===== config.mk =====
export PLATFORM = ihp-sg13g2
export DESIGN_NAME = ram8_clr
export DESIGN_NICKNAME = d
export VERILOG_FILES = /design/src/rtl/ram8_clr.sv
export SDC_FILE = /design/constraint.sdc
export NUM_CORES = 1
export LEC_CHECK = 0
export BUFFER_PORTS_ARGS = -buffer_cell sg13g2_buf_2
export CORE_AREA = 20 20 199 202
export DETAILED_ROUTE_END_ITERATION = 8
export DIE_AREA = 0 0 219 222
export HOLD_SLACK_MARGIN = 0.12
export PLACE_DENSITY_LB_ADDON = 0.15
export SKIP_CTS_REPAIR_TIMING = 1
export SLEW_MARGIN = 20
export SYNTH_ARGS = -nofsm -noshare
export SYNTH_HDL_FRONTEND = slang
export SYNTH_SLANG_ARGS = --single-unit

===== constraint.sdc =====
create_clock -name clk -period 1 [get_ports clk]
set_input_delay 0.25 -clock clk [delete_from_list [all_inputs] [get_ports clk]]
set_output_delay 0.25 -clock clk [all_outputs]
set_load 0.1 [all_outputs]

===== src/rtl/ram8_clr.sv =====
// ---------------------------------------------------------------------------
// Module      : ram8_clr
// Description : Demux-loaded word register bank with registered read port and
//               a one-word-per-cycle clear sequencer.
// Revision    : 1.0 - initial release
// ---------------------------------------------------------------------------
`default_nettype none

module ram8_clr #(
  parameter int WIDTH = 16,
  parameter int DEPTH = 8,
  localparam int AW = $clog2(DEPTH)
) (
  input  logic             clk,
  input  logic             reset_n,
  input  logic [WIDTH-1:0] in,
  input  logic             load,
  input  logic [AW-1:0]    address,
  input  logic             clr,
  output logic [WIDTH-1:0] out,
  output logic             busy
);

  localparam logic [0:0]    c_idle  = 1'b0;
  localparam logic [0:0]    c_sweep = 1'b1;
  localparam logic [AW-1:0] c_last  = AW'(DEPTH - 1);

  logic [0:0]       r_state;
  logic [AW-1:0]    r_idx;
  logic [WIDTH-1:0] r_mem [DEPTH];

  // The read samples the pre-edge array, so a same-edge write shows up one edge later.
  always_ff @(posedge clk or negedge reset_n) begin
    if (!reset_n) begin
      r_state <= c_idle;
      r_idx   <= '0;
      out     <= '0;
      for (int i = 0; i < DEPTH; i++) begin
        r_mem[i] <= '0;
      end
    end else begin
      out <= r_mem[address];
      case (r_state)
        c_idle: begin
          if (clr) begin
            r_state <= c_sweep;
            r_idx   <= '0;
          end else if (load) begin
            r_mem[address] <= in;
          end
        end
        c_sweep: begin
          r_mem[r_idx] <= '0;
          r_idx        <= r_idx + 1'b1;
          if (r_idx == c_last) begin
            r_state <= c_idle;
          end
        end
        default: r_state <= c_idle;
      endcase
    end
  end

  assign busy = (r_state == c_sweep);

endmodule

`default_nettype wire


# Word level (Yosys, flattened, before mapping)
# Cells that the tools add are included.
[word_totals] word_cells=44 out_inout_bits=17 regBits=148 in_bits=23
[op_classes] n_addsub=1 reduce_logical=3 n_lt_le_gt_ge=4 muxes=16 bitwise=5 n_eq_ne=4
[op_table] cell="two-way mux 128 bit" n=2
[op_table] cell="one-hot mux 128 bit (2 select lines)" n=1
[op_table] cell="bitwise AND 128 bit" n=1
[op_table] cell="bitwise mux 128 bit" n=1
[op_table] cell="NOT 128 bit" n=1
[op_table] cell="demux 16 bit (select 3 bit)" n=2
[op_table] cell="two-way mux 16 bit" n=4
[op_table] cell="binary-select mux 16 bit (select 3 bit)" n=1
[op_table] cell=">= comparator 4 bit (second input constant)" n=2
[op_table] cell="< comparator 4 x 1 -> 1 bit (second input constant)" n=2
[op_table] cell="NOT 3 -> 4 bit" n=2
[op_table] cell="inequality test 2 bit (second input constant)" n=3
[op_table] cell="one-hot mux 3 bit (2 select lines)" n=1
[op_table] cell="adder 3 x 1 -> 3 bit (second input constant)" n=1
[op_table] cell="== test 3 bit (second input constant)" n=1
[op_table] cell="two-way mux 3 bit" n=1
[op_table] cell="logical AND 1 bit" n=2
[op_table] cell="two-way mux 1 bit" n=2
[op_table] cell="one-hot mux 1 bit (2 select lines)" n=1
[op_table] cell="AND reduction 2 bit" n=1
[op_table] cell="NOT 1 bit" n=1

# Logic depth before layout (Yosys ltp)
# Gate-level depths: netlist of the first run.
[depth] word_depth=9 mapped_depth=8 ltp_nobuf=4

# Worst setup path before layout of the first run
# OpenSTA, ideal clock, no wires.
[synth_timing] path_type="register to register" start="register r_state, in the netlist busy" end="register r_mem[70] in the netlist's numbering" path_stages_with_launch=8 required_time_ns=0.875 setup_ns=0.125 synth_period_minus_slack_ns=1.302 path_slack_ns=-0.302 path_buffers=3 t_arrival_ns=1.177 cell_sequence="dfrbpq_1 -> buf_16 -> nor2b_2 -> nand2b_1 -> buf_2 -> buf_2 -> nand3_1 -> o21ai_1"
[synth_between] elab_chain_cells=3 elab_cells_between_ends=5 cone_classes="2 x eq/ne; 1 x mux; 1 x bitwise; 1 x reduce/logical"
[synth_rtl] element="start: declaration" line_no="28" text="logic [0:0] r_state;"
[synth_rtl] element="start signal: assignment" line_no="35" text="r_state <= c_idle;"
[synth_rtl] element="start signal: assignment" line_no="46" text="r_state <= c_sweep;"
[synth_rtl] element="start signal: assignment" line_no="56" text="r_state <= c_idle;"
[synth_rtl] element="NOT 1 bit"
[synth_rtl] element="inequality test 2 bit (no line)"
[synth_rtl] element="AND reduction 2 bit (no line)"
[synth_rtl] element="end signal: indexed assignment" line_no="49" text="r_mem[address] <= in;"
[synth_rtl] element="end: declaration" line_no="30" text="logic [WIDTH-1:0] r_mem [DEPTH];"
# Parallel ways exist; a longest one is shown, timed or not.
# A chain may end at the register's enable or synchronous reset.

# Worst setup path after layout of the first run
[layout_timing] start="register r_state, in the netlist busy" end="register r_mem[73] in the netlist's numbering"
# The elaborated chain is that of the path after synthesis.

==> impl_metrics.json, run 1 <==
{
  "post-place-ws_ns": -0.3549,
  "viasPerCell": 6.779,
  "ys_top_cells_by_count": "dfrbpq_1 (148), o21ai_1 (141), nand3_1 (137)",
  "dp_hpwl_um": 21410,
  "outcome": "finished with violations",
  "fmaxAchievable_mhz": 1004,
  "cts_buffers": 49,
  "ioPinCount": 40,
  "rsz0062_at_grt": "yes",
  "synthCells": 634,
  "ant_nets": 0,
  "critical_path_required_ns": 1.24,
  "finalSetupViolCount": 0,
  "max_cap_viol_count": 0,
  "htreeDepth": 5,
  "worstSetupPathType": "flop to flop",
  "synthToLayoutAreaGrowth_pct": 28.76,
  "p_leak_nw": 1103,
  "post-route-period-util": 0.9961,
  "root_buffer": "buf_8",
  "violations": "max-fanout violations",
  "num_rows": 47,
  "hold_viol_final": 0,
  "num_tap_cells": 0,
  "num-nets-final": 859,
  "cp-end-kind": "flop",
  "drc": 0,
  "wl_per_cell_um": 34.00,
  "routabilityCongestion": 0.4772,
  "synthTopCellsByArea": "dfrbpq_1 (58%), o21ai_1 (10%), nand3_1 (9.9%)",
  "grt_start_max_net_pins": 17,
  "reg2reg_depth": 7,
  "antenna_found_initial": 0,
  "fin_skew_ns": 0.003153,
  "drt_pass1_iterations": 4,
  "grt_pass1_vias": 6077,
  "drt_iter0_markers": 290,
  "r2r_slack_ns": 0.004,
  "cts_max_path_buffers": 3,
  "core_area_mm2": 0.03172,
  "yosysWarnings": 1,
  "tritoncts": "done",
  "start_util": 0.3952,
  "die-height_um": 222,
  "critPathLaunch": "busy",
  "grt_overflow": 0,
  "p_per_area_mw_per_mm2": 1194,
  "path_clk_slew_ns": 0.03,
  "hold_ws_ns": 0.1958,
  "dieWidth_um": 219,
  "hold_path_class": "input port to flop",
  "ys_seq_elements": 148,
  "synth.cell_area_mm2": 0.01254,
  "drive_gt1_frac": 0.2680,
  "wirelength_um": 28800,
  "yosysMostFrequentCell": "dfrbpq_1",
  "fillers": 1755,
  "min_period_ns": 0.9961,
  "irDropWorstVdd_mv": 16.57,
  "insertion_delay_ns": 0.37,
  "seqCellArea_mm2": 0.007258,
  "worst_slew_pin_slew_ns": 0.2424,
  "ys.flop_type": "dfrbpq_1",
  "antennaDiodeCount": 0,
  "vias": 5742,
  "grt_pass1_wl_um": 43860,
  "yosysSeqAreaShare": 0.5784,
  "die_area_mm2": 0.04862,
  "cp_max_fo": 8,
  "critical_path_arrival_ns": 1.24,
  "yosys.area.top_type": "dfrbpq_1",
  "reg2reg_to": "r_mem[73]",
  "worst_slack_ns": 0.003862,
  "report.final.slew_viol_count": 0,
  "io_buffers": 39,
  "drv_fanout": 1,
  "cts_sinks": 148,
  "synth.top_cell.area_share": 0.5784,
  "start_kind": "flop",
  "crit_end": "r_mem[73]",
  "ys_types": 25,
  "rr_startpoint": "busy",
  "relSlewSlack": 0.9033,
  "avgSynthCellArea_um2": 19.77,
  "grt_usage": 0.08020,
  "multiInputGateArea_mm2": 0.004253,
  "synth.net_count": 657
}
==> cell families after synthesis <==
family / count (synthesis) / share of synthesized area
compound gates: 181 / 0.1393
buf+inv: 83 / 0.08323
flops: 148 / 0.5784
mux: 35 / 0.06340
simple gates: 187 / 0.1356
==> placed cells by master, fill, tap and decap left out, types with 8 or more instances in the layout <==
| cell | netlist | routed |
|---|---|---|
| inv_1 | 20 | 32 |
| buf_8 | 13 | 82 |
| buf_2 | 21 | 66 |
| nand2_1 | 10 | 10 |
| a22oi_1 | 21 | 21 |
| o21ai_1 | 141 | 141 |
| mux2_1 | 27 | 27 |
| mux4_1 | 8 | 8 |
| dfrbpq_1 | 148 | 144 |
| buf_1 | 2 | 52 |
| a221oi_1 | 11 | 11 |
| nor2b_1 | 10 | 8 |
| nand3_1 | 137 | 137 |
| buf_16 | 1 | 20 |
| buf_4 | 26 | 44 |
==> power by group <==
group | total (mW) | internal [mW] | switching, mW
registers | 9.47 | 9.14 | 0.323
clock network | 6.89 | 4.79 | 2.10
logic | 2.91 | 1.28 | 1.63
total | 19.3 | 15.2 | 4.06
==> sequential cells by signal, summed over array words and instances (netlist names) <==
name and cells:
r_mem 128, out 16, r_idx 3, busy 1
==> layout make-up <==
class,instances,share of cell area
clock buffers,50,0.09364
clock inverters,12,0.004047
inverters,20,0.006745
multi-input cells,403,0.2635
flip-flops and latches,148,0.4496
repair buffers,214,0.1824
==> metrics by stage <==
stage / instances / util / total power [mW] / setup TNS [ns] / cell area, µm²
after floorplan: 634 / - / 11.08 / -9.136 / 12720
after global placement: 777 / 0.4419 / 12.11 / -20.58 / 14020
after detailed placement: 778 / 0.4422 / 12.13 / -25.79 / 14030
after CTS: 840 / 0.4919 / 19.00 / -2.403 / 15600
after global routing: 847 / 0.5088 / 19.90 / -2.490 / 16140
final: 847 / 0.5088 / 19.26 / 0 / 16140
==> worst min path at each step <==
stage | start | slack [ns] | cells past startpoint | end
after floorplan | r_mem[31] | 0.27 | 2 | r_mem[31]
after global placement | r_mem[70] | 0.28 | 2 | r_mem[70]
after detailed placement | r_mem[80] | 0.28 | 2 | r_mem[80]
after CTS | clr | 0.17 | 5 | r_idx[1]
after global routing | in[0] | 0.19 | 3 | r_mem[80]
final | in[0] | 0.20 | 3 | r_mem[80]
==> routing by layer <==
metal	routed length, µm	up-vias	part of all wire	GRT usage
Metal5	30	-	0.0010	0
Metal4	540	2	0.019	0.0002762
Metal1	-	2845	-	-
Metal2	14760	2792	0.51	0.1914
Metal3	13460	103	0.47	0.1354
==> critical path, stage by stage, from the launching register on <==
cell and delay, ns:
dfrbpq_2 0.20, nor2_2 0.07, buf_8 0.09, nand4_1 0.15, buf_4 0.16, buf_8 0.10, nand3_1 0.04, o21ai_1 0.05
Power figures use the tool's default switching activity.
==> run 2, diff against run 1 <==
--- a/config.mk
+++ b/config.mk
@@ -7,6 +7,7 @@
 export LEC_CHECK = 0
 export BUFFER_PORTS_ARGS = -buffer_cell sg13g2_buf_2
 export CORE_AREA = 20 20 199 202
+export CTS_BUF_LIST = sg13g2_buf_8
 export DETAILED_ROUTE_END_ITERATION = 8
 export DIE_AREA = 0 0 219 222
 export HOLD_SLACK_MARGIN = 0.12
==> constraint.sdc (replaced) <==
create_clock -name clk -period 0.9 [get_ports clk]
set_input_delay 0.225 -clock clk [delete_from_list [all_inputs] [get_ports clk]]
set_output_delay 0.225 -clock clk [all_outputs]
set_load 0.1 [all_outputs]
==> run 2 against run 1 <==
The flow finishes with violations (max-fanout violations, negative setup slack). Clock skew grew 0.0055 ns. Hold slack gained 0.038 ns. Critical endpoint is now r_mem[2]. Final cell count grew 2.1%. Non-clock buffer count grew 18. Sequential share of layout area shrank 1.5 points. Sequential power grew 11%.
==> impl_metrics.json, run 2 (synthesis gave the netlist of run 1 again) <==
{
  "outcome": "finished with violations",
  "violations": "max-fanout violations, negative setup slack",
  "grt_pass1_vias": 6072,
  "grt_pass1_wl_um": 44650,
  "hold_path_class": "input port to flop",
  "hold_viol_final": 0,
  "fin_skew_ns": 0.008636,
  "critical_path_arrival_ns": 1.22,
  "tritoncts": "done",
  "num_tap_cells": 0,
  "vias": 5906,
  "worst_slew_pin_slew_ns": 0.2728,
  "finalSetupViolCount": 126,
  "drv_fanout": 1,
  "wl_per_cell_um": 35.24,
  "max_cap_viol_count": 0,
  "totalNegativeSetupSlack_ns": -10.29,
  "post-route-period-util": 1.177,
  "start_kind": "flop",
  "antennaDiodeCount": 0,
  "p_per_area_mw_per_mm2": 1214,
  "die_area_mm2": 0.04862,
  "insertion_delay_ns": 0.31,
  "dp_hpwl_um": 22190,
  "critical_path_required_ns": 1.06,
  "routabilityCongestion": 0.4843,
  "antenna_found_initial": 0,
  "synthToLayoutAreaGrowth_pct": 33.25,
  "grt_start_max_net_pins": 17,
  "start_util": 0.3952,
  "htreeDepth": 5,
  "final_cell_mix": "o21ai_1 (141), dfrbpq_1 (141), nand3_1 (137)",
  "ioPinCount": 40,
  "drt_iter0_markers": 302,
  "num_rows": 47,
  "rsz0062_at_grt": "yes",
  "cp_max_fo": 8,
  "largest_reg_flops": 128,
  "reg_top3": "r_mem x128, out x16, r_idx x3",
  "fillers": 1716,
  "cp-end-kind": "flop",
  "worstSetupPathType": "flop to flop",
  "grt_overflow": 0,
  "p_leak_nw": 1084,
  "dieWidth_um": 219,
  "relSlewSlack": 0.8912,
  "num-nets-final": 877,
  "grt_usage": 0.08318,
  "utilization": 0.5265,
  "root_buffer": "buf_8",
  "die-height_um": 222,
  "report.final.slew_viol_count": 0,
  "min_period_ns": 1.060,
  "drt_pass1_iterations": 4,
  "path_clk_slew_ns": 0.03,
  "io_buffers": 39,
  "fmaxAchievable_mhz": 943.8,
  "drive_gt1_frac": 0.2821,
  "top_register": "r_mem",
  "cts_buffers": 49,
  "cts_max_path_buffers": 3,
  "viasPerCell": 6.828,
  "wirelength_um": 30480,
  "irDropWorstVdd_mv": 16.06,
  "core_area_mm2": 0.03172,
  "worst_slack_ns": -0.1596,
  "drc": 0,
  "ant_nets": 0,
  "cts_sinks": 148
}
[run 2: area by class of cell]
class,instances,area (µm²),share of cell area
clock buffer,49,1156,0.06919
sequential,148,7263,0.4348
multi-input combinational,403,4266,0.2554
inverter,20,116.1,0.006952
timing repair buffer,232,3832,0.2294
clock inverter,13,70.76,0.004236
[run 2: final timing paths]
check	startpoint	to	slack, ns	cells after the start
worst min-delay path	in[14]	r_mem[62]	0.23	3
min in group asynchronous	reset_n	r_mem[60]	0.25	2
worst max register to register	busy	r_mem[2]	-0.16	6
worst min register to register	r_mem[69]	r_mem[69]	0.29	2
max in group asynchronous	reset_n	r_mem[95]	0.33	3
worst max-delay path	busy	r_mem[2]	-0.16	6
[run 2: metal layers]
| metal | wire, µm | part of all wire | vias to the layer above | GRT usage |
|---|---|---|---|---|
| Metal1 | - | - | 2887 | - |
| Metal2 | 14960 | 0.49 | 2837 | 0.1997 |
| Metal3 | 14000 | 0.46 | 180 | 0.1368 |
| Metal4 | 1519 | 0.050 | 2 | 0.003867 |
| Metal5 | 1 | 0.000033 | - | 0 |
[run 2: critical path, cell delays in order (launching register included)]
cell      delay (ns)
dfrbpq_2        0.19
nor2_2          0.08
buf_8           0.10
nand4_1         0.18
buf_4           0.17
buf_8           0.10
o21ai_1         0.11
[run 2: stage by stage]
step,setup WS [ns],hold slack (ns),power [mW],instances,cell area (µm²)
3_3_place_gp,-0.3337,0.2761,13.63,779,14180
5_1_grt,-0.2292,0.2172,20.97,865,16700
6_report,-0.1596,0.2333,20.27,865,16700
4_1_cts,-0.2561,0.2097,19.81,842,15410
3_5_place_dp,-0.4815,0.2803,13.67,780,14190
2_1_floorplan,-0.2050,0.2652,12.35,634,12810
[run 2: where the power goes]
part / total, mW / internal, mW / switching [mW]
Clock: 6.15 / 4.02 / 2.13
Sequential: 10.5 / 10.2 / 0.357
Combinational: 3.60 / 1.66 / 1.93
==> run 3, diff against run 2 <==
==> constraint.sdc (replaced) <==
create_clock -name clk -period 0.9 [get_ports clk]
set_input_delay 0.09 -clock clk [delete_from_list [all_inputs] [get_ports clk]]
set_output_delay 0.09 -clock clk [all_outputs]
set_load 0.1 [all_outputs]
==> run 3 against run 2 <==
The flow still finishes with violations (max-fanout violations, negative setup slack). Cell area down 4.2%. Non-clock buffer count down 3. Clock power about the same. First-iteration DRC count down 3.3%. Die area unchanged. Final cell count down 0.46%. Hold slack worse by 0.12 ns. Global-route usage down 0.086 points. Critical path type unchanged. Largest power group unchanged.
==> impl_metrics.json, run 3 (synthesis gave the netlist of run 1 again) <==
{
  "outcome": "finished with violations",
  "violations": "max-fanout violations, negative setup slack",
  "ioPinCount": 40,
  "p_leak_nw": 1099,
  "cp_max_fo": 8,
  "routabilityCongestion": 0.4739,
  "cts_max_path_buffers": 3,
  "p_per_area_mw_per_mm2": 1235,
  "wirelength_um": 29620,
  "num_rows": 47,
  "die-height_um": 222,
  "grt_pass1_vias": 6102,
  "layout_commonest_cell": "dfrbpq_1",
  "antenna_found_initial": 0,
  "power_mw": 19.75,
  "drive_gt1_frac": 0.2590,
  "wl_metal2_um": 14780,
  "min_period_ns": 1.007,
  "post-place-ws_ns": -0.2453,
  "io_buffers": 39,
  "max_cap_viol_count": 0,
  "path_clk_slew_ns": 0.03,
  "fmaxAchievable_mhz": 992.7,
  "report.final.slew_viol_count": 0,
  "tritoncts": "done",
  "die_area_mm2": 0.04862,
  "critical_path_arrival_ns": 1.18,
  "grt_pass1_wl_um": 44590,
  "rsz0062_at_grt": "yes",
  "hold_viol_final": 0,
  "vias": 5803,
  "multiInputGateArea_mm2": 0.004242,
  "cts_buffers": 49,
  "grt_overflow": 0,
  "top_register": "r_mem",
  "drc": 0,
  "irDropWorstVdd_mv": 22.37,
  "final_cell_mix": "dfrbpq_1 (147), o21ai_1 (141), nand3_1 (137)",
  "grt_start_max_net_pins": 17,
  "cp-end-kind": "flop",
  "start_kind": "flop",
  "relSlewSlack": 0.8936,
  "fillers": 1811,
  "root_buffer": "buf_8",
  "seqCellArea_mm2": 0.007252,
  "grt_usage": 0.08232,
  "num_tap_cells": 0,
  "dp_hpwl_um": 21900,
  "post-route-period-util": 1.119,
  "critical_path_required_ns": 1.08,
  "htreeDepth": 5,
  "drv_fanout": 1,
  "wl_metal4_um": 982,
  "antennaDiodeCount": 0,
  "num-nets-final": 874,
  "fin_skew_ns": 0.003210,
  "finalSetupViolCount": 126,
  "synthToLayoutAreaGrowth_pct": 27.60,
  "wl_per_cell_um": 34.41,
  "drt_iter0_markers": 292,
  "wl_metal3_um": 13860,
  "reg_top3": "r_mem x128, out x16, r_idx x3",
  "drt_pass1_iterations": 4,
  "insertion_delay_ns": 0.30,
  "hold_path_class": "input port to flop",
  "viasPerCell": 6.740,
  "core_area_mm2": 0.03172,
  "worstSetupPathType": "flop to flop",
  "worst_slew_pin_slew_ns": 0.2668,
  "ant_nets": 0,
  "cts_sinks": 148,
  "dieWidth_um": 219,
  "largest_reg_flops": 128,
  "worst_slack_ns": -0.1074,
  "start_util": 0.3952
}
[run 3: layout make-up]
cell class                      instances  share of cell area
Sequential cell                       148              0.4534
Inverter                               20            0.007146
Clock inverter                         12            0.004083
Timing Repair Buffer                  229              0.1979
Multi-Input combinational cell        403              0.2652
Clock buffer                           49             0.07225
[run 3: worst paths after layout]
check	slack, ns	from	endpoint	depth (start not counted)
setup / recovery	-0.11	busy	r_mem[110]	7
hold / removal	0.11	clr	busy	4
setup reg to reg	-0.11	busy	r_mem[110]	7
hold reg to reg	0.29	r_mem[48]	r_mem[48]	2
max in group asynchronous	0.44	reset_n	r_mem[1]	3
min in group asynchronous	0.17	reset_n	r_mem[27]	2
[run 3: routing by layer]
| metal | track usage | part of all wire | vias up |
|---|---|---|---|
| Metal1 | - | - | 2891 |
| Metal2 | 0.1934 | 0.50 | 2797 |
| Metal3 | 0.1391 | 0.47 | 113 |
| Metal4 | 0.003130 | 0.033 | 2 |
| Metal5 | 0 | 0.000034 | - |
[run 3: stage by stage]
stage | util | TNS, ns | instance area [µm²] | hold slack (ns) | instances
6_report | 0.5042 | -7.156 | 16000 | 0.1088 | 861
5_1_grt | 0.5042 | -16.86 | 16000 | 0.1242 | 861
4_1_cts | 0.4821 | -11.46 | 15290 | 0.08483 | 842
3_5_place_dp | 0.4436 | -14.13 | 14070 | 0.2805 | 781
3_3_place_gp | 0.4436 | -15.71 | 14070 | 0.2763 | 781
2_1_floorplan | - | -22.05 | 12730 | 0.1870 | 634
[run 3: power breakdown]
part	total (mW)	internal (mW)	switching (mW)
clock	6.16	4.02	2.14
sequential	10.5	10.1	0.333
combinational	3.11	1.28	1.83
[run 3: worst max-delay path: stages, from the launching register on]
cell      delay, ns
dfrbpq_2       0.19
nor2_2         0.09
buf_8          0.10
nand4_1        0.12
buf_2          0.16
buf_8          0.10
nand3_1        0.04
o21ai_1        0.06
